==> src/rtl/mmcm_drp_reconfig.sv <==
// MMCME2_ADV runtime reconfiguration sequencer.
// Holds the MMCM in reset, read-modify-writes every DRP register listed in an
// external synchronous ROM, then releases reset and waits for LOCKED.
module mmcm_drp_reconfig #(
   parameter int TABLE_DEPTH  = 23,    // entries per reconfiguration (1..32)
   parameter int TBL_AW       = 5,     // ROM address width
   parameter int RST_SETTLE   = 8,     // cycles of reset before the first DRP access
   parameter int DRDY_TIMEOUT = 255,   // DEN-to-DRDY limit, must be >= 2
   parameter int LOCK_TIMEOUT = 65535  // release-to-lock limit, must be >= 2
) (
   input  logic              clk,
   input  logic              rst,
   input  logic              start,
   output logic              busy,
   output logic              done,
   output logic              error,
   output logic [TBL_AW-1:0] tbl_addr,
   input  logic [38:0]       tbl_data,
   output logic [6:0]        drp_addr,
   output logic [15:0]       drp_di,
   input  logic [15:0]       drp_do,
   output logic              drp_den,
   output logic              drp_dwe,
   input  logic              drp_drdy,
   output logic              mmcm_rst,
   input  logic              mmcm_locked
);

   // One shared counter serves the settle, DRDY and lock waits; size it for the largest.
   localparam int CNT_MAX0 = (RST_SETTLE > DRDY_TIMEOUT) ? RST_SETTLE : DRDY_TIMEOUT;
   localparam int CNT_MAX  = (CNT_MAX0 > LOCK_TIMEOUT) ? CNT_MAX0 : LOCK_TIMEOUT;
   localparam int CW       = $clog2(CNT_MAX + 1);

   typedef enum logic [3:0] {
      S_IDLE,
      S_RST_WAIT,
      S_FETCH,      // ROM address presented, data arrives next cycle
      S_LOAD,       // ROM data captured
      S_RD,
      S_RD_WAIT,
      S_WR,
      S_WR_WAIT,
      S_RELEASE,
      S_LOCK_WAIT,
      S_DONE,
      S_ERR
   } state_t;

   state_t            state_q, state_d;
   logic [TBL_AW-1:0] idx_q, idx_d;
   logic [CW-1:0]     cnt_q, cnt_d;
   logic [CW-1:0]     cnt_inc;
   logic [6:0]        addr_q, addr_d;
   logic [15:0]       mask_q, mask_d;
   logic [15:0]       data_q, data_d;
   logic [15:0]       di_q, di_d;
   logic              error_q, error_d;
   logic              lock_meta_q;
   logic              lock_s_q;

   // Saturating increment: a timeout counter never wraps back to a small value.
   assign cnt_inc = (cnt_q == {CW{1'b1}}) ? cnt_q : cnt_q + CW'(1);

   // Moore outputs decoded from the state register.
   assign busy     = (state_q != S_IDLE) && (state_q != S_DONE) && (state_q != S_ERR);
   assign done     = (state_q == S_DONE);
   assign error    = error_q;
   assign mmcm_rst = (state_q == S_RST_WAIT) || (state_q == S_FETCH) || (state_q == S_LOAD) ||
                     (state_q == S_RD) || (state_q == S_RD_WAIT) ||
                     (state_q == S_WR) || (state_q == S_WR_WAIT);
   assign drp_den  = (state_q == S_RD) || (state_q == S_WR);
   assign drp_dwe  = (state_q == S_WR);
   assign drp_addr = addr_q;
   assign drp_di   = di_q;
   assign tbl_addr = idx_q;

   // Two-flop synchronizer for the asynchronous LOCKED input.
   always_ff @(posedge clk or posedge rst) begin
      if (rst) begin
         lock_meta_q <= 1'b0;
         lock_s_q    <= 1'b0;
      end else begin
         lock_meta_q <= mmcm_locked;
         lock_s_q    <= lock_meta_q;
      end
   end

   // State and datapath registers.
   always_ff @(posedge clk or posedge rst) begin
      if (rst) begin
         state_q <= S_IDLE;
         idx_q   <= '0;
         cnt_q   <= '0;
         addr_q  <= '0;
         mask_q  <= '0;
         data_q  <= '0;
         di_q    <= '0;
         error_q <= 1'b0;
      end else begin
         state_q <= state_d;
         idx_q   <= idx_d;
         cnt_q   <= cnt_d;
         addr_q  <= addr_d;
         mask_q  <= mask_d;
         data_q  <= data_d;
         di_q    <= di_d;
         error_q <= error_d;
      end
   end

   // Next-state logic; each wait state clears the counter on entry and times out
   // so that the error flag rises exactly TIMEOUT cycles after the triggering edge.
   always_comb begin
      state_d = state_q;
      idx_d   = idx_q;
      cnt_d   = cnt_q;
      addr_d  = addr_q;
      mask_d  = mask_q;
      data_d  = data_q;
      di_d    = di_q;
      error_d = error_q;
      case (state_q)
         S_IDLE: begin
            if (start) begin
               state_d = S_RST_WAIT;
               idx_d   = '0;
               cnt_d   = '0;
               error_d = 1'b0;
            end
         end
         S_RST_WAIT: begin
            if (cnt_q == CW'(RST_SETTLE - 1)) begin
               state_d = S_FETCH;
               cnt_d   = '0;
            end else begin
               cnt_d = cnt_inc;
            end
         end
         S_FETCH: state_d = S_LOAD;
         S_LOAD: begin
            addr_d  = tbl_data[38:32];
            mask_d  = tbl_data[31:16];
            data_d  = tbl_data[15:0];
            state_d = S_RD;
         end
         S_RD: begin
            cnt_d   = '0;
            state_d = S_RD_WAIT;
         end
         S_RD_WAIT: begin
            if (drp_drdy) begin
               // Mask bits keep the live register value, the rest take the table bits.
               di_d    = (drp_do & mask_q) | (data_q & ~mask_q);
               state_d = S_WR;
            end else if (cnt_q == CW'(DRDY_TIMEOUT - 2)) begin
               state_d = S_ERR;
               error_d = 1'b1;
            end else begin
               cnt_d = cnt_inc;
            end
         end
         S_WR: begin
            cnt_d   = '0;
            state_d = S_WR_WAIT;
         end
         S_WR_WAIT: begin
            if (drp_drdy) begin
               if (idx_q == TBL_AW'(TABLE_DEPTH - 1)) begin
                  state_d = S_RELEASE;
               end else begin
                  idx_d   = idx_q + TBL_AW'(1);
                  state_d = S_FETCH;
               end
            end else if (cnt_q == CW'(DRDY_TIMEOUT - 2)) begin
               state_d = S_ERR;
               error_d = 1'b1;
            end else begin
               cnt_d = cnt_inc;
            end
         end
         S_RELEASE: begin
            cnt_d   = '0;
            state_d = S_LOCK_WAIT;
         end
         S_LOCK_WAIT: begin
            if (lock_s_q) begin
               state_d = S_DONE;
            end else if (cnt_q == CW'(LOCK_TIMEOUT - 2)) begin
               state_d = S_ERR;
               error_d = 1'b1;
            end else begin
               cnt_d = cnt_inc;
            end
         end
         S_DONE:  state_d = S_IDLE;
         S_ERR:   state_d = S_IDLE;
         default: state_d = S_IDLE;
      endcase
   end

endmodule

==> config.mk <==
export PLATFORM = ihp-sg13g2
export DESIGN_NAME = mmcm_drp_reconfig
export DESIGN_NICKNAME = d
export VERILOG_FILES = /design/src/rtl/mmcm_drp_reconfig.sv
export SDC_FILE = /design/constraint.sdc
export NUM_CORES = 1
export LEC_CHECK = 0
export BUFFER_PORTS_ARGS = -buffer_cell sg13g2_buf_2
export CORE_UTILIZATION = 28
export CTS_CLUSTER_SIZE = 7
export DETAILED_ROUTE_END_ITERATION = 8
export HOLD_SLACK_MARGIN = 0.12
export SYNTH_ARGS = -nofsm -noshare
export SYNTH_HDL_FRONTEND = slang
export SYNTH_SLANG_ARGS = --single-unit
==> constraint.sdc <==
create_clock -name clk -period 2.75 [get_ports clk]
set_input_delay 0.55 -clock clk [delete_from_list [all_inputs] [get_ports clk]]
set_output_delay 0.55 -clock clk [all_outputs]
set_load 0.005 [all_outputs]
Word-level counts from Yosys, hierarchy flattened
Index checks and enable logic that the tools add are counted.

word-level totals
  input bits = 60
  ROM bits = 0
  memories kept = 0
  output and inout port bits = 34
  register bits after elaboration = 83
  bits in writable memories = 0
  latch bits = 0

operators by class
  bitwise logic cells = 4
  shift operators = 0
  muxes and demuxes = 27
  multipliers = 0
  $lt $le $gt $ge = 0
  div/mod/pow operators = 0
  equality and inequality tests = 28
  add/sub/neg operators = 2
  reductions and logical operators = 21

operators by type and width
  operator               number
  $mux 16                7
  $pmux 16 s5            1
  $pmux 4 s10            1
  $and 16x16->16         2
  $eq 16x16->1 const B   2
  $mux 4                 8
  $add 16x1->16 const B  1
  $eq 16x3->1 const B    1
  $eq 16x8->1 const B    1
  $eq 4x3->1 const B     4
  $ne 2x2->1 const B     8
  $not 16->16            1
  $or 16x16->16          1
  $mux 5                 3
  $eq 4x4->1 const B     3
  $reduce_and 6->1       2
  $pmux 5 s2             1
  $eq 4x2->1 const B     2
  $ne 4x4->1 const B     2
  $logic_or 1x1->1       7
  $add 5x1->5 const B    1
  $eq 5x5->1 const B     1
  $mux 1                 5
  $reduce_bool 5->1      1
  other kinds (14)       16

Logic depth before layout (Yosys ltp)
Gate-level depths: netlist of run 1.

  depth after elaboration = 7
  mapped depth = 8
  mapped depth without buffers = 5

Worst setup path after synthesis of run 1
Ideal clock, no wire load.

  path kind = in2reg
  from = input port start
  to = register cnt_q[10]
  library setup time = 129 ps
  required time = 2621 ps
  stages on the path = 6
  arrival time = 1134 ps
  setup slack = 1486 ps
  path through = or3_1 nand3_1 nand2_2 buf_4 nand4_1 a22oi_1

between the ends
  longest elaborated chain between the ends = 2

RTL lines
  what                               RTL line  RTL
  start, declared                    13        input logic start,
  $ne 2x2->1 (no source line)        -
  $reduce_and 6->1 (no source line)  -
  end signal, assigned               102       cnt_q <= cnt_d;
  end, declared                      51        logic [CW-1:0] cnt_q, cnt_d;

No other way between the ends.
A chain may end at the register's enable or synchronous reset.

Worst setup path after layout of run 1
  from = register state_q[3]
  to = output port done

between the ends
  longest elaborated chain between the ends = 1

RTL lines
  what                    RTL line  RTL
  start, declared         49        state_t state_q, state_d;
  start signal, assigned  100       state_q <= state_d;
  $eq 4x4->1              66        assign done = (state_q == S_DONE);
  end, declared           15        output logic done,

No other way between the ends.

==> flow_summary_export.csv, run 1 <==
group,metric,value,unit
critical_path,critPathLaunch,"state_q[3]$_DFFE_PP0P_",
floorplanning,ios,94,
floorplanning,start_util,28.7,%
run_status,violations,"max-fanout violations",
floorplanning,num_rows,42,
yosys,synth_cells,401,
placement,placed_cell_area,8230,um^2
power_and_ir_drop,switchingPower,1110,uW
critical_path,crit-reg2reg-launch,"state_q[2]$_DFFE_PP0P_",
floorplanning,num_tap_cells,0,
clock_tree,cts_hold_buf,0,
timing,finalSetupViolations,0,
floorplanning,core-area,25700,um^2
cells_and_area,stdcell_area,9050,um^2
clock_tree,clock-sinks,83,
critical_path,crit_path_start_kind,"flip-flop",
timing,max_freq,0.579,GHz
critical_path,arrival,1.18,ns
yosys,ys_warn_count,1,
power_and_ir_drop,peakVddDrop,2.36,mV
critical_path,endpoint,"done",
clock_tree,htreeDepth,4,
placement,hpwlAfterDp,11600,um
critical_path,cp_slowest_cell,"dfrbpq_1",
clock_tree,cts_tree,"done",
critical_path,critical_path_class,"flip-flop to primary output",
critical_path,critPathMaxStageDelay,0.25,ns
yosys,ys_seq_area_share,55.3,%
power_and_ir_drop,p_comb_share,23.1,%
critical_path,crit_fanout,7,
cells_and_area,finalNetCount,590,
placement,dp_cells,511,
timing,max_slew_margin,80.6,%
timing,setup_slack,1.02,ns
yosys,postSynthAreaPerCell,18.4,um^2
yosys,ys_seq_elements,83,
cells_and_area,layout_common_cells,"buf_2, dfrbpq_1, a21oi_1",
power_and_ir_drop,pwr-share-clk,26.5,%
timing,setup_tns,0,ns
critical_path,worstPathRequired,2.20,ns
detailed_routing,wl_per_cell,27.2,um
critical_path,r2r_slack,1.06,ns
critical_path,r2r_cells,8,
clock_tree,root_buffer,"buf_8",
job,cap_violations,0,
timing,finalHoldViolations,0,
timing,drv_fanout,1,
detailed_routing,viasPerCell,6.19,
floorplanning,die_h,197,um
clock_tree,cts.path.max_buffers,2,
power_and_ir_drop,intPower,3720,uW
power_and_ir_drop,swShare,23.0,%
detailed_routing,ant_nets,0,
timing,maxSlewViolCount,0,
detailed_routing,drt-total-wl,14700,um
timing,grt_setup_unrepaired,"false",
power_and_ir_drop,power.density,533,nW/um^2
cells_and_area,final_cell_count_no_fill,541,
cells_and_area,fill_cells,1640,
timing,period_share,62.8,%
cells_and_area,drive_above_1_share,21.4,%
placement,pre_cts_ws,0.995,ns
placement,gp_congestion,0.482,
floorplanning,dieArea,38900,um^2
timing,layout_min_cycle_time,1.73,ns
yosys,synth_area,7360,um^2
cells_and_area,postLayoutCoreUtil,35.2,%
cells_and_area,layout_commonest_cell,"buf_2",
cells_and_area,area_growth,23.0,%
grt,grt_max_degree,17,
clock_tree,insertion_delay,0.30,ns
grt,grt.total_usage,5.12,%
grt,antenna_found_initial,0,
timing,fin_skew,0.00803,ns
cells_and_area,diodes,0,
min_path,hp-class,"flip-flop to flip-flop",
clock_tree,clkTransAtPathRegs,0.03,ns
grt,grt_pass1_vias,3537,
detailed_routing,drc_errors,0,
grt,grt_pass1_wl,23000,um
detailed_routing,drt-pass1-iter-count,4,
critical_path,r2r-end,"cnt_q[0]$_DFFE_PP0P_",
critical_path,critPathCaptureType,"primary output",
clock_tree,post-cts-setup-buffers,0,
yosys,ys_types,28,
detailed_routing,drt_iter0_markers,133,
clock_tree,cts_buffers,17,
yosys,syn_nets,461,
clock_tree,cts_resized,0,
power_and_ir_drop,p_leak,1.09,uW
power_and_ir_drop,p_seq_share,50.4,%
floorplanning,fp.dieW,197,um
timing,worst_slew_pin_slew,0.486,ns
run_status,status,"finished, violations left",
critical_path,path_cells,"buf_1, inv_1, nor4_1, buf_2",
placement,port_buffers,93,
detailed_routing,vias,3349,
grt,grt-ovfl-total,0,
-- metrics by stage --
stage          hold slack, ns  total power, uW
3_3_place_gp            0.186             3530
2_1_floorplan           0.184             3230
6_report                0.199             4830
5_1_grt                 0.203             5070
3_5_place_dp            0.193             3570
4_1_cts                 0.202             4880
-- how the worst min path moves through the flow --
stage / cells past startpoint / startpoint / end
5_1_grt: 0 / lock_meta_q$_DFF_PP0_ / lock_s_q$_DFF_PP0_
2_1_floorplan: 0 / lock_meta_q$_DFF_PP0_ / lock_s_q$_DFF_PP0_
3_5_place_dp: 0 / lock_meta_q$_DFF_PP0_ / lock_s_q$_DFF_PP0_
4_1_cts: 0 / lock_meta_q$_DFF_PP0_ / lock_s_q$_DFF_PP0_
6_report: 0 / lock_meta_q$_DFF_PP0_ / lock_s_q$_DFF_PP0_
3_3_place_gp: 0 / lock_meta_q$_DFF_PP0_ / lock_s_q$_DFF_PP0_
-- registers in the layout, indices dropped and copies added, names as in the netlist --
signal,flops
drp_di,16
lock_meta_q,1
data_q,16
error,1
lock_s_q,1
state_q,4
drp_addr,7
tbl_addr,5
mask_q,16
cnt_q,16
-- cells by family (layout without fill, tap and decap cells) --
group | Yosys count | count (layout) | share of synthesized area, %
simple gates | 136 | 136 | 17.0
compound gates | 96 | 96 | 12.5
flops | 83 | 83 | 55.3
buf+inv | 45 | 185 | 5.25
mux | 40 | 40 | 9.86
xor+xnor | 1 | 1 | 0.197
-- area by class of cell --
class / instances / area [um^2] / area share [%]
Timing Repair Buffer: 129 / 1110 / 12.3
Clock buffer: 17 / 749 / 8.28
Sequential cell: 83 / 4070 / 44.9
Inverter: 26 / 142 / 1.56
Clock inverter: 13 / 70.8 / 0.782
Multi-Input combinational cell: 273 / 2910 / 32.1
-- metal layers --
metal	share of wire [%]	GRT usage, %	wire [um]	vias up
Metal5	0	0	0	-
Metal4	2.5	0.0684	373	0
Metal3	47	8.48	6870	74
Metal2	51	12.3	7470	1519
Metal1	-	-	-	1756
-- synth_stat cells --
cell type / count / area (um^2)
dfrbpq_1: 83 / 4070
a21oi_1: 47 / 426
mux2_1: 40 / 726
o21ai_1: 27 / 245
inv_1: 26 / 142
nor2_1: 25 / 181
nand3_1: 23 / 209
nor2b_1: 20 / 181
a22oi_1: 18 / 195
nand2_1: 17 / 123
buf_4: 8 / 116
nand4_1: 8 / 87.1
nor4_1: 8 / 87.1
and2_1: 6 / 54.4
buf_2: 6 / 54.4
nand3b_1: 6 / 76.2
nor3_1: 6 / 54.4
nand2b_1: 5 / 45.4
a21o_1: 4 / 50.8
buf_1: 4 / 29.0
or3_1: 4 / 50.8
and3_1: 2 / 25.4
nand2_2: 2 / 21.8
or2_1: 2 / 18.1
buf_16: 1 / 45.4
nor2_2: 1 / 10.9
nor4_2: 1 / 21.8
xor2_1: 1 / 14.5
-- worst max-delay path, delay by kind of cell, from the launching register on --
family / cells / cell delay (ns)
flip-flops: 1 / 0.25
buffers and inverters: 3 / 0.41
AND/OR/NAND/NOR: 1 / 0.22
-- power by group through the flow --
stage	Combinational [uW]	Clock (uW)	Sequential (uW)
floorplan	817	0	2410
global placement	1100	0	2430
detailed placement	1110	0	2450
CTS	1130	1310	2440
global route	1240	1360	2470
finish	1110	1280	2430
(Power assumes the default switching activity.)
==> run 2: changes to the inputs <==
- clock period: 2.75 -> 1.7 ns (I/O delays scaled with it)
==> run 2 against run 1 <==
The run still ends with max-fanout violations unresolved; total power grew 63%; sequential cell count did not move; highest routed layer unchanged; clock-buffer cell count stayed put; clock skew is 0.0038 ns lower; setup slack got worse by 0.73 ns; non-clock buffer count is 14 higher; final cell count rose by 2.6%; die area unchanged; largest power group unchanged; first-iteration DRC count is 38% higher.
==> flow_summary_export.csv, run 2 (synthesis gave the netlist of run 1 again) <==
group,metric,value,unit
critical_path,critPathCaptureType,"flip-flop",
critical_path,crit_path_start_kind,"flip-flop",
floorplanning,num_tap_cells,0,
timing,drv_fanout,1,
floorplanning,start_util,28.7,%
clock_tree,insertion_delay,0.29,ns
timing,grt_setup_unrepaired,"false",
cells_and_area,fill_cells,1631,
floorplanning,fp.dieW,197,um
floorplanning,ios,94,
cells_and_area,layout_commonest_cell,"buf_2",
power_and_ir_drop,peakVddDrop,4.88,mV
cells_and_area,multiInputGateArea,2910,um^2
run_status,violations,"max-fanout violations",
grt,grt_util_metal4,0.0684,%
detailed_routing,drt-pass1-iter-count,4,
job,cap_violations,0,
grt,use_metal2,13.3,%
floorplanning,core-area,25700,um^2
power_and_ir_drop,intPower,6040,uW
critical_path,cp_slowest_cell,"or3_1",
clock_tree,cts_tree,"done",
cells_and_area,finalNetCount,604,
placement,hpwlAfterDp,11900,um
clock_tree,clock-sinks,83,
critical_path,r2r_cells,6,
grt,grt.busiest_layer,"Metal2",
placement,port_buffers,93,
grt,grt-ovfl-total,0,
detailed_routing,ant_nets,0,
detailed_routing,wl_per_cell,27.7,um
timing,finalHoldViolations,0,
critical_path,crit_fanout,8,
clock_tree,clkTransAtPathRegs,0.03,ns
power_and_ir_drop,power.density,859,nW/um^2
timing,finalSetupViolations,0,
cells_and_area,area_growth,24.7,%
timing,worst_slew_pin_slew,0.335,ns
power_and_ir_drop,p_total,7880,uW
grt,grt_pass1_vias,3605,
clock_tree,post-cts-setup-buffers,0,
timing,max_freq,0.708,GHz
cells_and_area,register_area,4070,um^2
critical_path,critical_path_class,"flip-flop to flip-flop",
grt,use_metal3,8.40,%
grt,grt_pass1_wl,23800,um
power_and_ir_drop,p_leak,1.09,uW
timing,layout_min_cycle_time,1.41,ns
timing,period_share,83.1,%
detailed_routing,vias,3429,
critical_path,path_cells,"nand4_1, or3_1, o21ai_1, a22oi_1, buf_1, mux2_1",
floorplanning,num_rows,42,
timing,max_slew_margin,86.6,%
clock_tree,root_buffer,"buf_8",
cells_and_area,layout_common_cells,"buf_2, dfrbpq_1, a21oi_1",
timing,fin_skew,0.00420,ns
grt,antenna_found_initial,0,
placement,gp_congestion,0.485,
cells_and_area,final_cell_count_no_fill,555,
floorplanning,die_h,197,um
detailed_routing,wl_metal2,8080,um
cells_and_area,diodes,0,
run_status,status,"finished, violations left",
detailed_routing,route.metal3.wl,6900,um
critical_path,arrival,1.59,ns
critical_path,worstPathRequired,1.88,ns
detailed_routing,drt_iter0_markers,184,
min_path,min_path_cells,0,
cells_and_area,drive_above_1_share,22.0,%
timing,setup_tns,0,ns
timing,maxSlewViolCount,0,
placement,dp_cells,524,
power_and_ir_drop,p_seq_share,50.0,%
min_path,hp-class,"flip-flop to flip-flop",
detailed_routing,drc_errors,0,
grt,grt_max_degree,17,
power_and_ir_drop,p_comb_share,23.6,%
detailed_routing,viasPerCell,6.18,
critical_path,critPathMaxStageDelay,0.27,ns
detailed_routing,dr_wl_metal4,415,um
power_and_ir_drop,pwr-share-clk,26.5,%
clock_tree,htreeDepth,4,
clock_tree,cts.path.max_buffers,2,
clock_tree,cts_buffers,17,
power_and_ir_drop,switchingPower,1840,uW
detailed_routing,drt-total-wl,15400,um
grt,grt.total_usage,5.31,%
power_and_ir_drop,swShare,23.3,%
floorplanning,dieArea,38900,um^2
run 2: power by group through the flow:
stage	sequential (uW)	clock (uW)	combinational [uW]
floorplan	3890	0	1320
global placement	3950	0	1810
detailed placement	3970	0	1840
CTS	3950	2120	1870
global route	4010	2200	2060
finish	3940	2090	1860
run 2: critical path, delay by kind of cell (launching register included):
kind	cells	cell delay (ns)
compound gates	2	0.25
simple gates	2	0.49
buf+inv	1	0.16
flops	1	0.23
mux	1	0.16
run 2: timing repair:
action,in CTS,in global routing
endpoints found under the hold margin,0,1
hold buffers,0,1
resized for setup,0,0
run 2: final timing paths:
check                                      startpoint                endpoint  slack [ns]
worst max-delay path            cnt_q[11]$_DFFE_PP0P_    cnt_q[0]$_DFFE_PP0P_        0.29
worst max register to register  cnt_q[11]$_DFFE_PP0P_    cnt_q[0]$_DFFE_PP0P_        0.29
max in group asynchronous                         rst  drp_di[14]$_DFFE_PP0P_        0.90
worst min-delay path            lock_meta_q$_DFF_PP0_      lock_s_q$_DFF_PP0_        0.20
worst min register to register  lock_meta_q$_DFF_PP0_      lock_s_q$_DFF_PP0_        0.20
min in group asynchronous                         rst    cnt_q[9]$_DFFE_PP0P_        0.33
run 2: per-stage QoR:
step / util (%) / setup WS (ns) / hold WS, ns / instance area [um^2]
after floorplan: - / 0.429 / 0.184 / 7360
after global placement: 32.5 / 0.363 / 0.186 / 8340
after detailed placement: 32.5 / 0.305 / 0.189 / 8340
after CTS: 35.7 / 0.297 / 0.122 / 9160
after global routing: 35.7 / 0.144 / 0.207 / 9180
final: 35.7 / 0.288 / 0.198 / 9180
run 2: final cells by class:
type,instances,area share [%]
sequential,83,44.3
multi-input combinational,273,31.7
timing repair buffer,143,13.5
clock buffer,17,8.16
inverter,26,1.56
clock inverter,13,0.771
run 2: routing by layer:
| layer | vias up | part of all wire [%] |
|---|---|---|
| Metal3 | 83 | 45 |
| Metal5 | - | 0 |
| Metal1 | 1788 | - |
| Metal2 | 1558 | 52 |
| Metal4 | 0 | 2.7 |
==> run 3: changes to the inputs <==
- ABC_AREA: default -> 1
- clock period: 1.7 -> 1.35 ns (I/O delays scaled with it)
==> run 3 against run 2 <==
The run still ends with max-fanout violations unresolved; sequential power is 27% higher; area after synthesis shrank 0.47%; fmax is 12% higher; critical path depth rose by 2; critical endpoint is now cnt_q[10]$_DFFE_PP0P_; design area rose by 2.6%; global-route usage shrank 0.21 points; first-iteration DRC count decreased by 36%; critical path type unchanged; utilization is 1.0 points higher.
==> flow_summary_export.csv, run 3 <==
group,metric,value,unit
run_status,status,"finished, violations left",
run_status,violations,"max-fanout violations",
detailed_routing,drt-total-wl,14600,um
yosys,synth_cells,430,
critical_path,critPathMaxStageDelay,0.24,ns
floorplanning,die_h,197,um
yosys,synth.most_common_cell,"dfrbpq_1",
timing,max_slew_margin,90.6,%
detailed_routing,ant_nets,0,
cells_and_area,layout_common_cells,"buf_2, dfrbpq_1, nand2_1",
cells_and_area,area_growth,28.6,%
floorplanning,ios,94,
timing,fin_skew,0.00358,ns
clock_tree,insertion_delay,0.29,ns
yosys,ys_seq_elements,83,
power_and_ir_drop,p_total,9930,uW
power_and_ir_drop,swShare,23.0,%
grt,grt.total_usage,5.10,%
timing,setup_tns,0,ns
power_and_ir_drop,p_seq_share,50.3,%
cells_and_area,layout_commonest_cell,"buf_2",
job,cap_violations,0,
yosys,ys_types,27,
yosys,ys_warn_count,1,
power_and_ir_drop,pwr-share-clk,26.3,%
yosys,ys_seq_area_share,55.5,%
detailed_routing,drt_iter0_markers,118,
grt,grt_pass1_vias,3506,
grt,grt_max_degree,17,
detailed_routing,drt-pass1-iter-count,4,
timing,maxSlewViolCount,0,
placement,port_buffers,93,
clock_tree,cts.path.max_buffers,2,
yosys,synthTopCellsByCount,"dfrbpq_1, nand2_1, o21ai_1",
timing,finalSetupViolations,0,
yosys,synth_area,7320,um^2
placement,gp_congestion,0.541,
power_and_ir_drop,power.density,1050,nW/um^2
timing,worst_slew_pin_slew,0.236,ns
power_and_ir_drop,p_comb_share,23.3,%
cells_and_area,finalNetCount,647,
critical_path,crit_fanout,6,
floorplanning,num_rows,42,
critical_path,arrival,1.43,ns
cells_and_area,drive_above_1_share,25.3,%
min_path,hp-class,"input pin to flip-flop",
critical_path,worst_path_most_repeated_cell,"nand3_1",
yosys,synth_area_leader_cell,"dfrbpq_1",
detailed_routing,wl_per_cell,24.3,um
critical_path,critical_path_class,"flip-flop to flip-flop",
grt,antenna_found_initial,0,
critical_path,critPathCaptureType,"flip-flop",
power_and_ir_drop,intPower,7650,uW
floorplanning,num_tap_cells,0,
yosys,yosys.area.top_type_share,55.5,%
detailed_routing,vias,3370,
critical_path,cp_slowest_cell,"dfrbpq_1",
yosys,synth_ff_type,"dfrbpq_1",
timing,period_share,93.3,%
power_and_ir_drop,peakVddDrop,19.6,mV
timing,hold_ws,0.156,ns
clock_tree,root_buffer,"buf_8",
placement,hpwlAfterDp,11600,um
timing,layout_min_cycle_time,1.26,ns
clock_tree,cts_tree,"done",
floorplanning,start_util,28.6,%
clock_tree,cts_buffers,17,
clock_tree,htreeDepth,4,
clock_tree,clkTransAtPathRegs,0.03,ns
cells_and_area,fill_cells,1637,
detailed_routing,viasPerCell,5.64,
critical_path,worstPathRequired,1.52,ns
timing,grt_setup_unrepaired,"true",
timing,finalHoldViolations,0,
power_and_ir_drop,p_leak,1.07,uW
detailed_routing,drc_errors,0,
timing,drv_fanout,1,
grt,grt_pass1_wl,22500,um
critical_path,crit_path_start_kind,"flip-flop",
floorplanning,core-area,25600,um^2
yosys,syn_nets,490,
timing,max_freq,0.794,GHz
cells_and_area,diodes,0,
grt,grt-ovfl-total,0,
yosys,ys_top_cells_by_area,"dfrbpq_1, mux2_1, nand2_1",
power_and_ir_drop,switchingPower,2280,uW
floorplanning,fp.dieW,197,um
critical_path,path_cells,"nand3_1, nor3_2, nand3_1, nand2_1, nor2_2, nand2_2, buf_4, o21ai_1",
clock_tree,clock-sinks,83,
yosys,postSynthAreaPerCell,17.0,um^2
floorplanning,dieArea,38700,um^2
## run 3: cell types whose count changed after synthesis, moves of 12 or more
cell / previous run / this run
nor2b_1: 20 / 3
inv_1: 26 / 42
o21ai_1: 27 / 43
nor2_1: 25 / 41
nand2_1: 17 / 66
a22oi_1: 18 / 1
a21oi_1: 47 / 26
nand2b_1: 5 / 17
## run 3: stage by stage
stage          utilization, %  setup WS (ns)  area [um^2]  instances
6_report                 36.8         0.0911         9420        598
5_1_grt                  36.8        -0.0173         9420        598
4_1_cts                  36.4         0.0367         9330        592
3_5_place_dp             33.2         0.0704         8490        561
3_3_place_gp             33.2          0.120         8490        561
2_1_floorplan               -          0.149         7330        430
## run 3: power groups by stage
stage / sequential (uW) / clock [uW] / combinational [uW]
after CTS: 5010 / 2680 / 2320
after detailed placement: 5030 / 0 / 2310
after floorplan: 4950 / 0 / 1420
after global routing: 5090 / 2760 / 2570
final: 5000 / 2610 / 2320
after global placement: 5010 / 0 / 2260
## run 3: metal layers
metal	GRT usage, %	share of wire (%)	wire, um
Metal5	0	0	0
Metal4	0	2.9	427
Metal3	7.56	41	5950
Metal2	13.5	56	8180
## run 3: final cells by class
class,count,area (um^2),share of cell area [%]
inverter,46,267,2.83
timing repair buffer,149,1350,14.4
sequential,83,4070,43.2
clock buffer,17,749,7.96
multi-input combinational,290,2910,30.9
clock inverter,13,70.8,0.751
## run 3: final timing paths
check                                 startpoint                     end  slack [ns]  cells past startpoint
min in group asynchronous                    rst   cnt_q[14]$_DFFE_PP0P_        0.27                      2
hold reg to reg            lock_meta_q$_DFF_PP0_      lock_s_q$_DFF_PP0_        0.20                      0
max in group asynchronous                    rst  data_q[12]$_DFFE_PP0P_        0.66                      4
setup / recovery            cnt_q[5]$_DFFE_PP0P_   cnt_q[10]$_DFFE_PP0P_        0.09                      8
hold / removal                      tbl_data[10]  data_q[10]$_DFFE_PP0P_        0.16                      3
setup reg to reg            cnt_q[5]$_DFFE_PP0P_   cnt_q[10]$_DFFE_PP0P_        0.09                      8
## run 3: cells by family (layout without fill, tap and decap cells)
group | count (synthesis) | after routing | share of synthesized area [%]
buffers and inverters | 57 | 225 | 5.23
and+or+nand+nor | 172 | 172 | 19.2
AOI/OAI and AO/OA | 72 | 72 | 9.04
xor gates and xnor gates | 7 | 7 | 1.39
muxes | 39 | 39 | 9.66
DFF | 83 | 83 | 55.5
## run 3: worst max-delay path: cells and delay by family, from the launching register on
| family | cells | cell delay [ns] |
|---|---|---|
| DFF | 1 | 0.24 |
| buffers and inverters | 1 | 0.12 |
| and+or+nand+nor | 6 | 0.69 |
| AOI/OAI and AO/OA | 1 | 0.07 |
## run 3: what timing repair did
item | CTS | global route
hold endpoints to repair | 1 | 0
setup endpoints to repair | 1 | 22
gates resized for setup | 1 | 10
pin swaps | 0 | 7
hold buffers | 1 | 0
setup buffers | 0 | 6
